[src/rtl/truth_table_sweep.sv]
// Stimulus/capture sweep for a 3-input circuit: drives all 8 rows, samples out, and checks against EXPECTED_TT.
// Optional macro SWEEP_GRAY_ORDER_EN applies rows in Gray order instead of binary order.
//
// state  | meaning
// IDLE   | drive 000, wait for start
// APPLY  | hold current row while the dwell counter runs down
// SAMPLE | capture synchronized out into tt_obs[7-r], advance or finish
// DONE   | one-cycle done pulse, match/err_cnt valid
module truth_table_sweep #(
    parameter logic [7:0] EXPECTED_TT = 8'h6F,
    parameter int         SETTLE      = 4
) (
    input  logic       clk,
    input  logic       rst_n,
    input  logic       start,
    input  logic       abort,
    input  logic       dut_out,
    output logic       in1,
    output logic       in2,
    output logic       in3,
    output logic       busy,
    output logic       done,
    output logic [7:0] tt_obs,
    output logic       match,
    output logic [3:0] err_cnt
);

    typedef enum logic [1:0] {IDLE, APPLY, SAMPLE, DONE} state_t;

    // Down-counter reload; reaching zero after SETTLE APPLY cycles.
    localparam logic [7:0] DWELL_LOAD = 8'(SETTLE - 1);

    state_t     state, state_nxt;
    logic [7:0] dwell_cnt;
    logic [2:0] step;
    logic       sync_q1, sync_q2;

    logic       load_first, load_next, capture, finish, cancel;
    logic [2:0] row_cur;
    logic [2:0] tt_idx;
    logic [7:0] tt_next;
    logic [7:0] tt_diff;
    logic [3:0] err_next;

    function automatic logic [2:0] row_of(input logic [2:0] s);
`ifdef SWEEP_GRAY_ORDER_EN
        return s ^ {1'b0, s[2:1]};
`else
        return s;
`endif
    endfunction

    assign row_cur = {in1, in2, in3};
    assign tt_idx  = 3'd7 - row_cur;
    assign busy    = (state != IDLE);
    assign done    = (state == DONE);

    always_ff @(posedge clk or negedge rst_n) begin
        if (!rst_n) begin
            sync_q1 <= 1'b0;
            sync_q2 <= 1'b0;
        end else begin
            sync_q1 <= dut_out;
            sync_q2 <= sync_q1;
        end
    end

    always_ff @(posedge clk or negedge rst_n) begin
        if (!rst_n) state <= IDLE;
        else        state <= state_nxt;
    end

    always_comb begin
        state_nxt  = state;
        load_first = 1'b0;
        load_next  = 1'b0;
        capture    = 1'b0;
        finish     = 1'b0;
        cancel     = 1'b0;
        case (state)
            IDLE: begin
                if (start) begin
                    state_nxt  = APPLY;
                    load_first = 1'b1;
                end
            end
            APPLY: begin
                if (abort) begin
                    state_nxt = IDLE;
                    cancel    = 1'b1;
                end else if (dwell_cnt == 8'd0) begin
                    state_nxt = SAMPLE;
                end
            end
            SAMPLE: begin
                // abort wins over the capture of this row
                if (abort) begin
                    state_nxt = IDLE;
                    cancel    = 1'b1;
                end else begin
                    capture = 1'b1;
                    if (step == 3'd7) begin
                        state_nxt = DONE;
                        finish    = 1'b1;
                    end else begin
                        state_nxt = APPLY;
                        load_next = 1'b1;
                    end
                end
            end
            DONE:    state_nxt = IDLE;
            default: state_nxt = IDLE;
        endcase
    end

    always_comb begin
        tt_next         = tt_obs;
        tt_next[tt_idx] = sync_q2;
        tt_diff         = tt_next ^ EXPECTED_TT;
        err_next        = 4'd0;
        for (int i = 0; i < 8; i++) begin
            err_next = err_next + 4'(tt_diff[i]);
        end
    end

    always_ff @(posedge clk or negedge rst_n) begin
        if (!rst_n) begin
            {in1, in2, in3} <= 3'b000;
            step            <= 3'd0;
            dwell_cnt       <= 8'd0;
            tt_obs          <= 8'h00;
            match           <= 1'b0;
            err_cnt         <= 4'd0;
        end else if (load_first) begin
            {in1, in2, in3} <= row_of(3'd0);
            step            <= 3'd0;
            dwell_cnt       <= DWELL_LOAD;
            tt_obs          <= 8'h00;
            match           <= 1'b0;
            err_cnt         <= 4'd0;
        end else if (cancel) begin
            {in1, in2, in3} <= 3'b000;
        end else if (capture) begin
            tt_obs <= tt_next;
            if (finish) begin
                match           <= (tt_next == EXPECTED_TT);
                err_cnt         <= err_next;
                {in1, in2, in3} <= 3'b000;
            end else if (load_next) begin
                step            <= step + 3'd1;
                {in1, in2, in3} <= row_of(step + 3'd1);
                dwell_cnt       <= DWELL_LOAD;
            end
        end else if (state == APPLY && dwell_cnt != 8'd0) begin
            dwell_cnt <= dwell_cnt - 8'd1;
        end
    end

endmodule

[config.mk]
export PLATFORM = asap7
export DESIGN_NAME = truth_table_sweep
export DESIGN_NICKNAME = d
export VERILOG_FILES = /design/src/rtl/truth_table_sweep.sv
export SDC_FILE = /design/constraint.sdc
export NUM_CORES = 1
export LEC_CHECK = 0
export ABC_CLOCK_PERIOD_IN_PS = 520
export BUFFER_PORTS_ARGS = -buffer_cell BUFx2_ASAP7_75t_R
export CAP_MARGIN = 30
export CORE_ASPECT_RATIO = 0.6
export CORE_UTILIZATION = 50
export CORNER = BC
export DETAILED_ROUTE_END_ITERATION = 6
export PLACE_DENSITY = 0.71
export SYNTH_ARGS = -nofsm -noshare
export SYNTH_HDL_FRONTEND = slang
export SYNTH_SLANG_ARGS = --single-unit
[constraint.sdc]
# times in ps, capacitances in fF
create_clock -name clk -period 520 [get_ports clk]
set_clock_uncertainty 20 [all_clocks]
set_input_delay 0 -clock clk [delete_from_list [all_inputs] [get_ports clk]]
set_output_delay 0 -clock clk [all_outputs]
set_load 1 [all_outputs]
== Word level (Yosys, flattened, before mapping) ==
Index checks and enable logic that the tools add are counted.

* Output and inout port bits: 18
* Logic and storage cells: 112
* Input bits: 5
* Bits in registers: 31

* Multiplexer cells: 58
* Add/sub/neg operators: 10
* Equal/unequal tests: 11
* Reductions and logical operators: 19
* Bitwise operators: 1
* Order comparisons: 2

{| class="wikitable"
|+ Operator list
! operator !! count
|-
| $mux W8 || 9
|-
| $mux W1 || 32
|-
| $add A4 B1 Y4 || 4
|-
| $mux W4 || 4
|-
| $mux W3 || 5
|-
| $mux W2 || 5
|-
| $ne A3 B3 Y1 const B || 3
|-
| $bwmux W8 || 1
|-
| $eq A8 B7 Y1 const B || 1
|-
| $logic_not A8 Y1 || 1
|-
| $pmux W2 S4 || 1
|-
| $reduce_and A4 Y1 || 2
|-
| $reduce_bool A2 Y1 || 4
|-
| $reduce_bool A8 Y1 || 1
|-
| $sub A8 B1 Y8 const B || 1
|-
| $ne A2 B2 Y1 const B || 3
|-
| $not A6 Y6 || 1
|-
| $reduce_and A2 Y1 || 3
|-
| $reduce_bool A3 Y1 || 2
|-
| $add A3 B1 Y4 || 1
|-
| $eq A2 B2 Y1 const B || 2
|-
| $lt A3 B4 Y1 const B || 1
|-
| $reduce_bool A4 Y1 || 1
|-
| $add A2 B1 Y3 || 1
|-
| 11 further kinds || 12
|}

== Logic depth before layout (Yosys ltp) ==
Gate-level depths: netlist of the first run.

* Depth in word-level cells: 18
* Gate-level depth with buffers: 12
* Depth with buffers taken out: 10

== Worst setup path after synthesis of the first run ==
OpenSTA, ideal clock, no wires.

* Path type: reg-to-reg
* From: register in2
* To: register err_cnt[1]
* Data arrival time: 345.3 ps
* Cell stages (with the launch flop): 13
* Period minus slack after synthesis: 380.1 ps
* Data required time: 485.3 ps
* Setup slack: 139.9 ps
* Library setup time: 14.7 ps
* Buffers on the path: 2
* Cell sequence: DFFASRHQNx1 -> BUFx2 -> AND3x1 -> NOR2x1 -> AO21x1 -> BUFx2 -> FAx1 -> FAx1 -> FAx1 -> INVx1 -> FAx1 -> XOR2x2 -> AO21x1

* Cells in the longest elaborated chain, start to end: 18
* Elaborated cells between the ends (all ways): 19
* Those cells by class: 8 x add/sub; 2 x order compare; 7 x mux; 1 x bitwise; 1 x reduce/logical

{| class="wikitable"
|+ Ends and longest elaborated chain
! what !! line !! source
|-
| start, declared || 19 || <nowiki>output logic in2,</nowiki>
|-
| start signal, assigned || 135 || <nowiki>{in1, in2, in3} <= row_of(3'd0);</nowiki>
|-
| start signal, assigned || 151 || <nowiki>{in1, in2, in3} <= row_of(step + 3'd1);</nowiki>
|-
| $sub A3 B3 Y3 (*) || 54 || <nowiki>assign tt_idx = 3'd7 - row_cur;</nowiki>
|-
| $lt A3 B4 Y1 (implied by the code) or $ge A3 B1 Y1 (tied branches) || 118 || <nowiki>tt_next[tt_idx] = sync_q2;</nowiki>
|-
| $logic_and A1 B1 Y1 (implied by the code) || 118 ||
|-
| $mux W1 (implied by the code) || 118 ||
|-
| $demux W1 S3 (*) || 118 ||
|-
| $bwmux W8 (*) || 118 ||
|-
| $not A6 Y6 (no source line) || - ||
|-
| $add A1 B1 Y2 || 122 || <nowiki>err_next = err_next + 4'(tt_diff[i]);</nowiki>
|-
| $add A2 B1 Y3 || 122 ||
|-
| $add A3 B1 Y4 || 122 ||
|-
| $add A4 B1 Y4 (3 in series) || 122 ||
|-
| $add A4 B1 Y4 (*) || 122 ||
|-
| $mux W4 (*) || 145 || <nowiki>if (finish) begin</nowiki>
|-
| $mux W4 (*) || 143 || <nowiki>end else if (capture) begin</nowiki>
|-
| $mux W4 (*) || 141 || <nowiki>end else if (cancel) begin</nowiki>
|-
| $mux W4 (*) || 134 || <nowiki>end else if (load_first) begin</nowiki>
|-
| end signal, assigned || 147 || <nowiki>err_cnt <= err_next;</nowiki>
|-
| end, declared || 25 || <nowiki>output logic [3:0] err_cnt</nowiki>
|}

Every way passes the cells marked *; elsewhere a longest branch is shown, timed or not. The select of a mux whose other input is x is not followed.
A chain may end at the register's enable or synchronous reset.

== Worst setup path after layout of the first run ==
* From: register in3
* To: register err_cnt[1]

* Cells in the longest elaborated chain, start to end: 18
* Elaborated cells between the ends (all ways): 19
* Those cells by class: 8 x add/sub; 2 x order compare; 7 x mux; 1 x bitwise; 1 x reduce/logical

{| class="wikitable"
|+ Ends and longest elaborated chain
! what !! line !! source
|-
| start, declared || 20 || <nowiki>output logic in3,</nowiki>
|-
| start signal, assigned || 135 ||
|-
| start signal, assigned || 151 ||
|-
| $sub A3 B3 Y3 (*) || 54 ||
|-
| $lt A3 B4 Y1 (implied by the code) or $ge A3 B1 Y1 (tied branches) || 118 ||
|-
| $logic_and A1 B1 Y1 (implied by the code) || 118 ||
|-
| $mux W1 (implied by the code) || 118 ||
|-
| $demux W1 S3 (*) || 118 ||
|-
| $bwmux W8 (*) || 118 ||
|-
| $not A6 Y6 (no source line) || - ||
|-
| $add A1 B1 Y2 || 122 ||
|-
| $add A2 B1 Y3 || 122 ||
|-
| $add A3 B1 Y4 || 122 ||
|-
| $add A4 B1 Y4 (3 in series) || 122 ||
|-
| $add A4 B1 Y4 (*) || 122 ||
|-
| $mux W4 (*) || 145 ||
|-
| $mux W4 (*) || 143 ||
|-
| $mux W4 (*) || 141 ||
|-
| $mux W4 (*) || 134 ||
|}

Marks and branches as above.

==> results of run 1 <==
-- worst paths after layout --
| kind | cells past startpoint | endpoint | start |
|---|---|---|---|
| min in group clk | 5 | dwell_cnt[5]$_DFFE_PN0P_ | abort |
| min reg2reg | 1 | sync_q2$_DFF_PN0_ | sync_q1$_DFF_PN0_ |
| min | 5 | dwell_cnt[4]$_DFFE_PN0P_ | rst_n |
| max in group asynchronous | 5 | step[2]$_DFFE_PN0P_ | rst_n |
| max reg2reg | 10 | err_cnt[1]$_DFFE_PN0P_ | in3$_DFFE_PN0P_ |
| max | 10 | err_cnt[1]$_DFFE_PN0P_ | in3$_DFFE_PN0P_ |
-- report_power, final --
group | total (W) | switching [W] | leakage (nW) | internal [W]
Sequential | 0.000119 | 0.0000307 | 3.22 | 0.0000880
Combinational | 0.000184 | 0.0000952 | 11.5 | 0.0000892
Clock | 0.0000683 | 0.0000328 | 0.647 | 0.0000355
-- repair_timing --
action,4_1_cts,5_1_grt
setup buffers,0,0
hold endpoints to repair,51,0
hold buffers,18,0
endpoints found under the setup margin,0,0
-- flip-flops by register name (all words and copies together) (netlist names) --
name / flops
sync_q2: 1
match: 1
in1: 1
step: 3
in2: 1
sync_q1: 1
dwell_cnt: 8
tt_obs: 8
state: 2
in3: 1
err_cnt: 4
-- per-stage QoR --
stage / cells / setup WS (ps) / hold WS [ps] / power, W
5_1_grt: 301 / 94.5 / 3.84 / 0.000385
3_5_place_dp: 275 / 115 / -18.9 / 0.000296
2_1_floorplan: 225 / 140 / -36.9 / 0.000279
3_3_place_gp: 275 / 125 / -18.9 / 0.000295
6_report: 301 / 111 / -2.92 / 0.000371
4_1_cts: 301 / 111 / 2.78 / 0.000371
-- routing by layer --
layer / wire, um / share of wire / GRT usage / up-vias
M7: 0 / 0 / 0 / -
M6: 0 / 0 / 0 / 0
M5: 11 / 0.022 / 0.0151 / 0
M4: 49 / 0.098 / 0.0231 / 18
M3: 208 / 0.42 / 0.127 / 111
M2: 230 / 0.46 / 0.193 / 1119
M1: - / - / - / 750
-- logic make-up after synthesis --
logic type | synth area share
AOI/OAI and AO/OA | 0.258
and+or+nand+nor | 0.172
DFF | 0.429
buffers and inverters | 0.0926
adders and majority gates | 0.0298
other | 0.00160
xor gates and xnor gates | 0.0176
-- worst reg2reg max path: stages (launching register included) --
cell and delay [ps]:
DFFASRHQNx1_ASAP7_75t_R 73, NOR2x1_ASAP7_75t_R 29, AND3x1_ASAP7_75t_R 19, AO21x1_ASAP7_75t_R 25
FAx1_ASAP7_75t_R 46, FAx1_ASAP7_75t_R 58, FAx1_ASAP7_75t_R 28, INVx1_ASAP7_75t_R 14
FAx1_ASAP7_75t_R 43, XOR2x2_ASAP7_75t_R 30, AO21x1_ASAP7_75t_R 13
-- cell type report --
| cell class | instances | share of cell area |
|---|---|---|
| tie cells | 31 | 0.0414 |
| repair buffers | 40 | 0.0890 |
| well taps | 40 | 0.0356 |
| multi-input cells | 114 | 0.399 |
| clock inverters | 1 | 0.00222 |
| inverters | 37 | 0.0507 |
| clock buffers | 7 | 0.0236 |
| flip-flops and latches | 31 | 0.359 |
-- cells in the final DEF, fill, tap and decap left out, drive strengths merged, types with 9 or more instances in the layout --
| cell type | n |
|---|---|
| INV | 38 |
| TIEHI | 31 |
| OR3 | 9 |
| AO21 | 12 |
| DFFASRHQN | 31 |
| NOR2 | 9 |
| OAI22 | 11 |
| BUF | 47 |
| AND3 | 10 |
| OA21 | 10 |
==> results.rst, run 1 <==
.. list-table::
   :header-rows: 1

   * - Metric
     - Value
   * - Result of the run
     - finished with violations
   * - Violations in the final reports
     - hold timing
   * - Number of max-slew violations in the final report
     - 0
   * - Leakage Power
     - 15.3 nW
   * - GP Congestion
     - 0.521
   * - Number of warnings printed during yosys synthesis
     - 1
   * - Sequential element share of the synthesized area
     - 0.429
   * - Dpl cell area
     - 30.6 um2
   * - Hold Crit Class
     - input pin to asynchronous set/reset pin
   * - Die Height
     - 7.74 um
   * - Clock buffers created by TritonCTS
     - 5
   * - Clock-pin slew on the worst setup and hold paths
     - 22 ps
   * - Antenna Violating Nets Remaining
     - 0
   * - Largest area contributor in the synthesized netlist
     - DFFASRHQNx1_ASAP7_75t_R
   * - Fill count
     - 284
   * - Final Cell Area
     - 32.8 um2
   * - Leading cell types by total area after synthesis
     - DFFASRHQNx1_ASAP7_75t_R 43%, OAI22x1_ASAP7_75t_R 5.9%, INVx1_ASAP7_75t_R 5.4%
   * - Kind of critical path
     - register to register
   * - Initial core utilization
     - 0.534
   * - Synth cell count leaders
     - 34 x INVx1_ASAP7_75t_R, 31 x DFFASRHQNx1_ASAP7_75t_R, 12 x AO21x1_ASAP7_75t_R, 12 x BUFx2_ASAP7_75t_R, 11 x OAI22x1_ASAP7_75t_R
   * - Total number of nets in the final design
     - 269
   * - Worst-path fanout max
     - 10
   * - Area share of the largest cell type after synthesis
     - 0.429
   * - Hold slack final
     - -2.92 ps
   * - Max rail drop VDD
     - 3050 uV
   * - Cell chain of the critical path
     - NOR2x1, AND3x1, AO21x1, FAx1, FAx1, FAx1, INVx1, FAx1, XOR2x2, AO21x1
   * - Crit path buffers/inverters
     - 1
   * - Vias per cell
     - 6.64
   * - Setup Viol. Count Final
     - 0
   * - Cell type of the slowest stage on the worst timing path
     - DFFASRHQNx1_ASAP7_75t_R
   * - Post-layout minimum cycle time
     - 409 ps
   * - Post-layout util
     - 0.639
   * - Clock tree from TritonCTS
     - done
   * - Footprint of the flip-flops and latches
     - 11.8 um2
   * - Post-synthesis instance area
     - 27.4 um2
   * - Share of flip-flops with an asynchronous set or reset
     - 1.00
   * - Peak per-stage delay on the critical path
     - 73 ps
   * - GR Util All Layers
     - 0.0729
   * - Clock Sink Count
     - 31
   * - Overflow left after global routing
     - 0
   * - Wire length after detailed routing
     - 500 um
   * - Routed wire length per instance
     - 1.66 um
   * - Type of element capturing the critical path
     - register
   * - Multi-input logic area
     - 13.1 um2
   * - Worst endpoint data arrival time
     - 414 ps
   * - Cell with the most instances after synthesis
     - INVx1_ASAP7_75t_R
   * - Final sum of negative setup slack
     - 0 ps
   * - Number of max-cap violations
     - 0
   * - Deepest level of the CTS H-tree
     - 2
   * - Number of core rows
     - 20
   * - Period utilization
     - 0.787
   * - Share of layout cells above drive strength 1
     - 0.307
   * - Die W
     - 11.6 um
   * - Most Frequent Cell on Critical Path
     - FAx1_ASAP7_75t_R
   * - Unrepaired setup endpoints after global routing
     - no
   * - Overall via count from detail_route
     - 1998
   * - DP HPWL
     - 365 um
   * - Number of register bits inferred by synthesis
     - 31
   * - Top-Level Pins
     - 23
   * - Iteration-0 DRC count of the detailed router
     - 61
   * - Startpoint kind of the worst setup timing path
     - register
   * - Cell count after synthesis
     - 195
   * - Cell family with the largest share of critical-path delay
     - adder cells
   * - Via count of the first global-routing pass
     - 1790
   * - Critical Path RT
     - 525 ps
   * - Clock latency on the worst-skew pair
     - 38 ps
   * - Global-route wire length before repair
     - 838 um
   * - Syn-to-layout area delta
     - 19.6%
   * - Worst relative slew slack
     - 0.549
   * - Root buffer selected by CTS
     - BUFx2_ASAP7_75t_R
   * - Worst-Margin Slew
     - 144 ps
   * - Average cell area after synthesis
     - 0.141 um2
   * - DRC Markers
     - 0
   * - DR pass1 iterations
     - 2
   * - Core area
     - 51.3 um2
   * - Buffers on Ports
     - 22
   * - Resized Gates After CTS
     - 0
   * - Final Hold Viols
     - 2
   * - Antenna cell count
     - 0
   * - Synth cell types
     - 31
   * - Primary flip-flop cell chosen by synthesis mapping
     - DFFASRHQNx1_ASAP7_75t_R
   * - Power density cells
     - 11300 nW/um2
   * - CTS Buffer Depth
     - 2
   * - Worst reg-to-reg setup slack
     - 111 ps
   * - Fmax
     - 2.44 GHz
   * - Largest net degree at the start of global routing
     - 32
   * - Full die area
     - 89.4 um2
Note: power is estimated with default switching activity, not from simulation.
==> run 2: changes to the inputs <==
Settings changed: ABC_CLOCK_PERIOD_IN_PS 520 to 410.
Clock period 520 ps to 410 ps, I/O delays scaled along.
==> run 2 against run 1 <==
Against the previous run:
- utilization up 0.68 points
- die area stayed put
- hold slack gained 3.7 ps
- the flow now finishes without violations
- power grew 26%
- sequential power increased by 24%
- sequential share of layout area shrank 0.38 points
- cell count up 1.3%
- clock-buffer cell count grew 1
==> results.rst, run 2 (synthesis results as in run 1) <==
.. list-table::
   :header-rows: 1

   * - Metric
     - Value
   * - Post-layout minimum cycle time
     - 401 ps
   * - Number of core rows
     - 20
   * - Total number of nets in the final design
     - 273
   * - CTS Buffer Depth
     - 2
   * - Period utilization
     - 0.977
   * - Overall via count from detail_route
     - 2000
   * - Worst reg-to-reg setup slack
     - 9 ps
   * - Number of max-slew violations in the final report
     - 0
   * - Final Hold Viols
     - 0
   * - Sw frac
     - 0.426
   * - Unrepaired setup endpoints after global routing
     - no
   * - Buffers on Ports
     - 22
   * - Cell chain of the critical path
     - NOR2x1, AND3x1, AO21x1, FAx1, FAx1, FAx1, INVx1, FAx1, XOR2x2, AO21x1
   * - Largest net degree at the start of global routing
     - 32
   * - Antenna cell count
     - 0
   * - Clock Sink Count
     - 31
   * - Routed wire length per instance
     - 1.63 um
   * - Type of element capturing the critical path
     - register
   * - Startpoint kind of the worst setup timing path
     - register
   * - Most Frequent Cell on Critical Path
     - FAx1_ASAP7_75t_R
   * - Root buffer selected by CTS
     - BUFx2_ASAP7_75t_R
   * - Cell type of the slowest stage on the worst timing path
     - DFFASRHQNx1_ASAP7_75t_R
   * - M2 Resource Use GR
     - 0.191
   * - Fmax
     - 2.50 GHz
   * - Global-route wire length before repair
     - 823 um
   * - Worst r2r path cells
     - 10
   * - Deepest level of the CTS H-tree
     - 2
   * - Vias per cell
     - 6.56
   * - Power spent charging and discharging nets
     - 0.000199 W
   * - Registers with the most flip-flops
     - dwell_cnt x8, tt_obs x8, err_cnt x4
   * - Leading cell type in the layout, fill and taps excluded
     - BUFx2_ASAP7_75t_R
   * - Die Height
     - 7.74 um
   * - GP Congestion
     - 0.546
   * - Worst flop-to-flop path startpoint
     - in3$_DFFE_PN0P_
   * - DP HPWL
     - 363 um
   * - Clock latency on the worst-skew pair
     - 37 ps
   * - GR Util All Layers
     - 0.0718
   * - M4 usage in global routing
     - 0.0236
   * - DR pass1 iterations
     - 4
   * - Layer with the highest usage after global routing
     - M2
   * - Leakage Power
     - 16.0 nW
   * - Sequential Power Share
     - 0.318
   * - Top-Level Pins
     - 23
   * - Pint
     - 0.000268 W
   * - Worst-Margin Slew
     - 144 ps
   * - Core area
     - 51.3 um2
   * - Worst relative slew slack
     - 0.550
   * - Syn-to-layout area delta
     - 20.9%
   * - Origin of the worst setup path
     - in3$_DFFE_PN0P_
   * - Hold slack final
     - 0.737 ps
   * - Clock tree from TritonCTS
     - done
   * - Critical Path RT
     - 414 ps
   * - Resized Gates After CTS
     - 0
   * - Clock buffers created by TritonCTS
     - 5
   * - Iteration-0 DRC count of the detailed router
     - 68
   * - Full die area
     - 89.4 um2
   * - Clock-pin slew on the worst setup and hold paths
     - 23 ps
   * - Slack of the critical path
     - 9.40 ps
   * - Initial core utilization
     - 0.534
   * - Antenna Violating Nets Remaining
     - 0
   * - Worst-path fanout max
     - 6
   * - Result of the run
     - completed
   * - Overflow left after global routing
     - 0
   * - Worst endpoint data arrival time
     - 405 ps
   * - Final sum of negative setup slack
     - 0 ps
   * - Wire length after detailed routing
     - 496 um
   * - Peak per-stage delay on the critical path
     - 63 ps
   * - Die W
     - 11.6 um
   * - Max rail drop VDD
     - 3730 uV
   * - Kind of critical path
     - register to register
   * - Setup Viol. Count Final
     - 0
   * - Share of layout cells above drive strength 1
     - 0.317
   * - Combinational fraction of design power
     - 0.509
   * - GR Util M3
     - 0.124
   * - Number of max-cap violations
     - 0
   * - DP Worst Slack
     - 18.7 ps
   * - Via count of the first global-routing pass
     - 1738
   * - Part of the power in the clock network
     - 0.173
   * - Commonest non-fill, non-tap cells in the layout
     - 46 x BUFx2_ASAP7_75t_R, 34 x INVx1_ASAP7_75t_R, 31 x DFFASRHQNx1_ASAP7_75t_R, 31 x TIEHIx1_ASAP7_75t_R, 12 x AO21x1_ASAP7_75t_R
   * - DRC Markers
     - 0
   * - Hold Crit Class
     - input pin to asynchronous set/reset pin
   * - RR Endpoint
     - err_cnt[1]$_DFFE_PN0P_
   * - Power density cells
     - 14100 nW/um2
==> run 2: cell count changes in the layout (fill, tap and decap cells not counted) <==
cell | previous run | this run
BUFx8_ASAP7_75t_R | 1 | 2
BUFx3_ASAP7_75t_R | 0 | 3
BUFx12_ASAP7_75t_R | 1 | 0
BUFx6f_ASAP7_75t_R | 0 | 1
INVx3_ASAP7_75t_R | 1 | 0
BUFx2_ASAP7_75t_R | 45 | 46
==> run 2: worst max path at each step <==
stage                             endpoint  slack (ps)  depth (start not counted)
floorplan           err_cnt[1]$_DFFE_PN0P_          30                         12
global placement    err_cnt[1]$_DFFE_PN0P_          26                         10
detailed placement  err_cnt[1]$_DFFE_PN0P_          19                         10
CTS                 err_cnt[1]$_DFFE_PN0P_          14                         10
global route        err_cnt[1]$_DFFE_PN0P_         0.7                         10
finish              err_cnt[1]$_DFFE_PN0P_           9                         10
==> run 2: layer usage <==
layer / routed length, um / part of all wire
M5: 6 / 0.012
M7: 0 / 0
M6: 0 / 0
M3: 212 / 0.43
M2: 228 / 0.46
M4: 49 / 0.099
==> run 2: what timing repair did <==
item,4_1_cts,5_1_grt
setup endpoints to repair,0,1
hold buffers,18,0
hold endpoints to repair,51,0
setup buffers,0,1
==> run 2: layout make-up <==
cell class | count | area [um2]
multi-input cells | 114 | 13.1
flip-flops and latches | 31 | 11.8
repair buffers | 44 | 3.32
tie cells | 31 | 1.36
fillers | 314 | 18.2
well taps | 40 | 1.17
clock buffers | 8 | 0.787
inverters | 37 | 1.66
==> run 2: power by group through the flow <==
| stage | clock network, W | registers, W | logic (W) |
|---|---|---|---|
| after floorplan | 0 | 0.000133 | 0.000221 |
| after global placement | 0 | 0.000151 | 0.000225 |
| after detailed placement | 0 | 0.000151 | 0.000226 |
| after CTS | 0.0000816 | 0.000148 | 0.000236 |
| after global routing | 0.0000848 | 0.000151 | 0.000247 |
| final | 0.0000807 | 0.000148 | 0.000237 |
==> run 2: through the flow <==
stage               instances   util  instance area (um2)  total power, W
CTS                       304  0.643                 33.0        0.000466
detailed placement        278  0.602                 30.9        0.000377
global placement          278  0.602                 30.9        0.000376
finish                    305  0.645                 33.1        0.000466
floorplan                 225      -                 28.7        0.000354
global route              305  0.645                 33.1        0.000483
==> run 2: critical path: cells and delay by family, from the launching register on <==
| family | cells | cell delay [ps] |
|---|---|---|
| buffers and inverters | 1 | 14 |
| XOR/XNOR | 1 | 30 |
| flip-flops | 1 | 63 |
| AO/OA/AOI/OAI | 2 | 38 |
| AND/OR/NAND/NOR | 2 | 42 |
| adder cells (fa/ha/maj) | 4 | 177 |
==> run 3: changes to the inputs <==
Settings changed: RECOVER_POWER set to 25, SETUP_SLACK_MARGIN set to 40.0.
==> run 3 against run 2 <==
Against the previous run:
- the flow now finishes with violations (hold timing)
- wire length rose by 3.0%
- critical path depth did not move
- utilization rose by 2.3 points
==> results.rst, run 3 (synthesis results as in run 1) <==
.. list-table::
   :header-rows: 1

   * - Metric
     - Value
   * - Hold slack final
     - -1.20 ps
   * - Startpoint kind of the worst setup timing path
     - register
   * - Number of core rows
     - 20
   * - Max rail drop VDD
     - 4110 uV
   * - Die W
     - 11.6 um
   * - Critical Path RT
     - 416 ps
   * - GR Util M3
     - 0.133
   * - Clock-pin slew on the worst setup and hold paths
     - 23 ps
   * - Unrepaired setup endpoints after global routing
     - yes
   * - Top-Level Pins
     - 23
   * - Overflow left after global routing
     - 0
   * - Power spent charging and discharging nets
     - 0.000205 W
   * - GR Util All Layers
     - 0.0738
   * - Power density cells
     - 14200 nW/um2
   * - Commonest non-fill, non-tap cells in the layout
     - 45 x BUFx2_ASAP7_75t_R, 34 x INVx1_ASAP7_75t_R, 31 x DFFASRHQNx1_ASAP7_75t_R, 31 x TIEHIx1_ASAP7_75t_R, 17 x BUFx3_ASAP7_75t_R
   * - DP Worst Slack
     - 18.7 ps
   * - Global-route wire length before repair
     - 841 um
   * - Sequential Power Share
     - 0.304
   * - Largest net degree at the start of global routing
     - 32
   * - Worst reg-to-reg setup slack
     - 28 ps
   * - Clock buffers created by TritonCTS
     - 5
   * - Clock latency on the worst-skew pair
     - 37 ps
   * - Die Height
     - 7.74 um
   * - Worst-path fanout max
     - 6
   * - Initial core utilization
     - 0.534
   * - Setup Viol. Count Final
     - 0
   * - Total number of nets in the final design
     - 286
   * - Routed wire length per instance
     - 1.61 um
   * - Buffers on Ports
     - 22
   * - Vias per cell
     - 6.50
   * - Fmax
     - 2.62 GHz
   * - Root buffer selected by CTS
     - BUFx2_ASAP7_75t_R
   * - Worst relative slew slack
     - 0.672
   * - M2 Resource Use GR
     - 0.186
   * - Most Frequent Cell on Critical Path
     - FAx1_ASAP7_75t_R
   * - Sw frac
     - 0.419
   * - Antenna cell count
     - 0
   * - Worst r2r path cells
     - 10
   * - Hold Crit Class
     - input pin to asynchronous set/reset pin
   * - Number of max-cap violations
     - 0
   * - Peak per-stage delay on the critical path
     - 61 ps
   * - DP HPWL
     - 367 um
   * - Deepest level of the CTS H-tree
     - 2
   * - Full die area
     - 89.4 um2
   * - Slack of the critical path
     - 28.3 ps
   * - M4 usage in global routing
     - 0.0289
   * - Worst flop-to-flop path startpoint
     - in3$_DFFE_PN0P_
   * - Overall via count from detail_route
     - 2067
   * - Final Hold Viols
     - 3
   * - Violations in the final reports
     - hold timing
   * - Pint
     - 0.000284 W
   * - Footprint of the flip-flops and latches
     - 11.8 um2
   * - Fill count
     - 291
   * - Clock Sink Count
     - 31
   * - Cell type of the slowest stage on the worst timing path
     - DFFASRHQNx1_ASAP7_75t_R
   * - Share of layout cells above drive strength 1
     - 0.356
   * - Number of max-slew violations in the final report
     - 0
   * - RR Endpoint
     - err_cnt[1]$_DFFE_PN0P_
   * - Antenna Violating Nets Remaining
     - 0
   * - GP Congestion
     - 0.520
   * - Core area
     - 51.3 um2
   * - Post-layout minimum cycle time
     - 382 ps
   * - Cell chain of the critical path
     - BUFx3, AND4x1, AOI21x1, FAx1, FAx1, FAx1, INVx1, FAx1, XOR2x2, AO21x1
   * - Final sum of negative setup slack
     - 0 ps
   * - Registers with the most flip-flops
     - dwell_cnt x8, tt_obs x8, err_cnt x4
   * - Period utilization
     - 0.931
   * - Leading cell type in the layout, fill and taps excluded
     - BUFx2_ASAP7_75t_R
   * - DRC Markers
     - 0
   * - Leakage Power
     - 17.7 nW
   * - Worst-Margin Slew
     - 105 ps
   * - DR pass1 iterations
     - 2
   * - Combinational fraction of design power
     - 0.520
   * - Worst endpoint data arrival time
     - 387 ps
   * - Clock tree from TritonCTS
     - done
   * - CTS Buffer Depth
     - 2
   * - Part of the power in the clock network
     - 0.176
   * - Via count of the first global-routing pass
     - 1791
   * - Layer with the highest usage after global routing
     - M2
   * - Wire length after detailed routing
     - 511 um
   * - Syn-to-layout area delta
     - 25.1%
   * - Multi-input logic area
     - 13.1 um2
   * - Iteration-0 DRC count of the detailed router
     - 61
   * - Result of the run
     - finished with violations
   * - Kind of critical path
     - register to register
   * - Type of element capturing the critical path
     - register
==> run 3: changes by cell type in the layout (fill, tap and decap cells not counted), sizes merged <==
cell  change
BUF      +12
INV       +1
==> run 3: stage by stage <==
stage	utilization	power, W	cell area, um2	hold slack [ps]	cells
finish	0.668	0.000488	34.3	-1.20	318
CTS	0.661	0.000478	33.9	1.73	314
floorplan	-	0.000354	28.7	-36.9	225
global route	0.668	0.000506	34.3	3.45	318
detailed placement	0.603	0.000378	31.0	-18.9	279
global placement	0.603	0.000377	31.0	-18.9	279
==> run 3: layer usage <==
layer	wire length [um]	vias to the layer above
M1	-	783
M2	218	1143
M3	223	127
M4	58	14
M5	10	0
M6	0	0
M7	0	-
==> run 3: worst max-delay path: cells and delay by family, from the launching register on <==
kind | cells | cell delay [ps]
flip-flops | 1 | 61
adder cells (fa/ha/maj) | 4 | 174
XOR/XNOR | 1 | 30
buffers and inverters | 2 | 35
AO/OA/AOI/OAI | 2 | 27
AND/OR/NAND/NOR | 1 | 22
==> run 3: how the worst max path moves through the flow <==
stage	startpoint	endpoint
after global placement	in3$_DFFE_PN0P_	err_cnt[1]$_DFFE_PN0P_
after global routing	in3$_DFFE_PN0P_	err_cnt[1]$_DFFE_PN0P_
after detailed placement	in2$_DFFE_PN0P_	err_cnt[1]$_DFFE_PN0P_
after floorplan	in3$_DFFE_PN0P_	err_cnt[1]$_DFFE_PN0P_
after CTS	in2$_DFFE_PN0P_	err_cnt[1]$_DFFE_PN0P_
final	in3$_DFFE_PN0P_	err_cnt[1]$_DFFE_PN0P_
==> run 3: what timing repair did <==
item | 4_1_cts | 5_1_grt
gates cloned | 0 | 0
hold buffers | 18 | 0
pin swaps | 6 | 6
setup endpoints to repair | 3 | 4
endpoints found under the hold margin | 56 | 0
setup buffers | 9 | 4
gates resized for setup | 2 | 0
==> run 3: layout make-up <==
cell class | instances | share of cell area
Clock buffer | 7 | 0.0225
Clock inverter | 1 | 0.00213
Inverter | 37 | 0.0485
Tap cell | 40 | 0.0340
Timing Repair Buffer | 57 | 0.128
Tie cell | 31 | 0.0395
Multi-Input combinational cell | 114 | 0.382
Sequential cell | 31 | 0.343
==> run 3: power by group through the flow <==
stage / registers, W / clock network, W / logic [W]
after global placement: 0.000151 / 0 / 0.000226
after floorplan: 0.000133 / 0 / 0.000221
after global routing: 0.000151 / 0.0000902 / 0.000265
after CTS: 0.000148 / 0.0000867 / 0.000244
final: 0.000148 / 0.0000860 / 0.000254
after detailed placement: 0.000151 / 0 / 0.000227
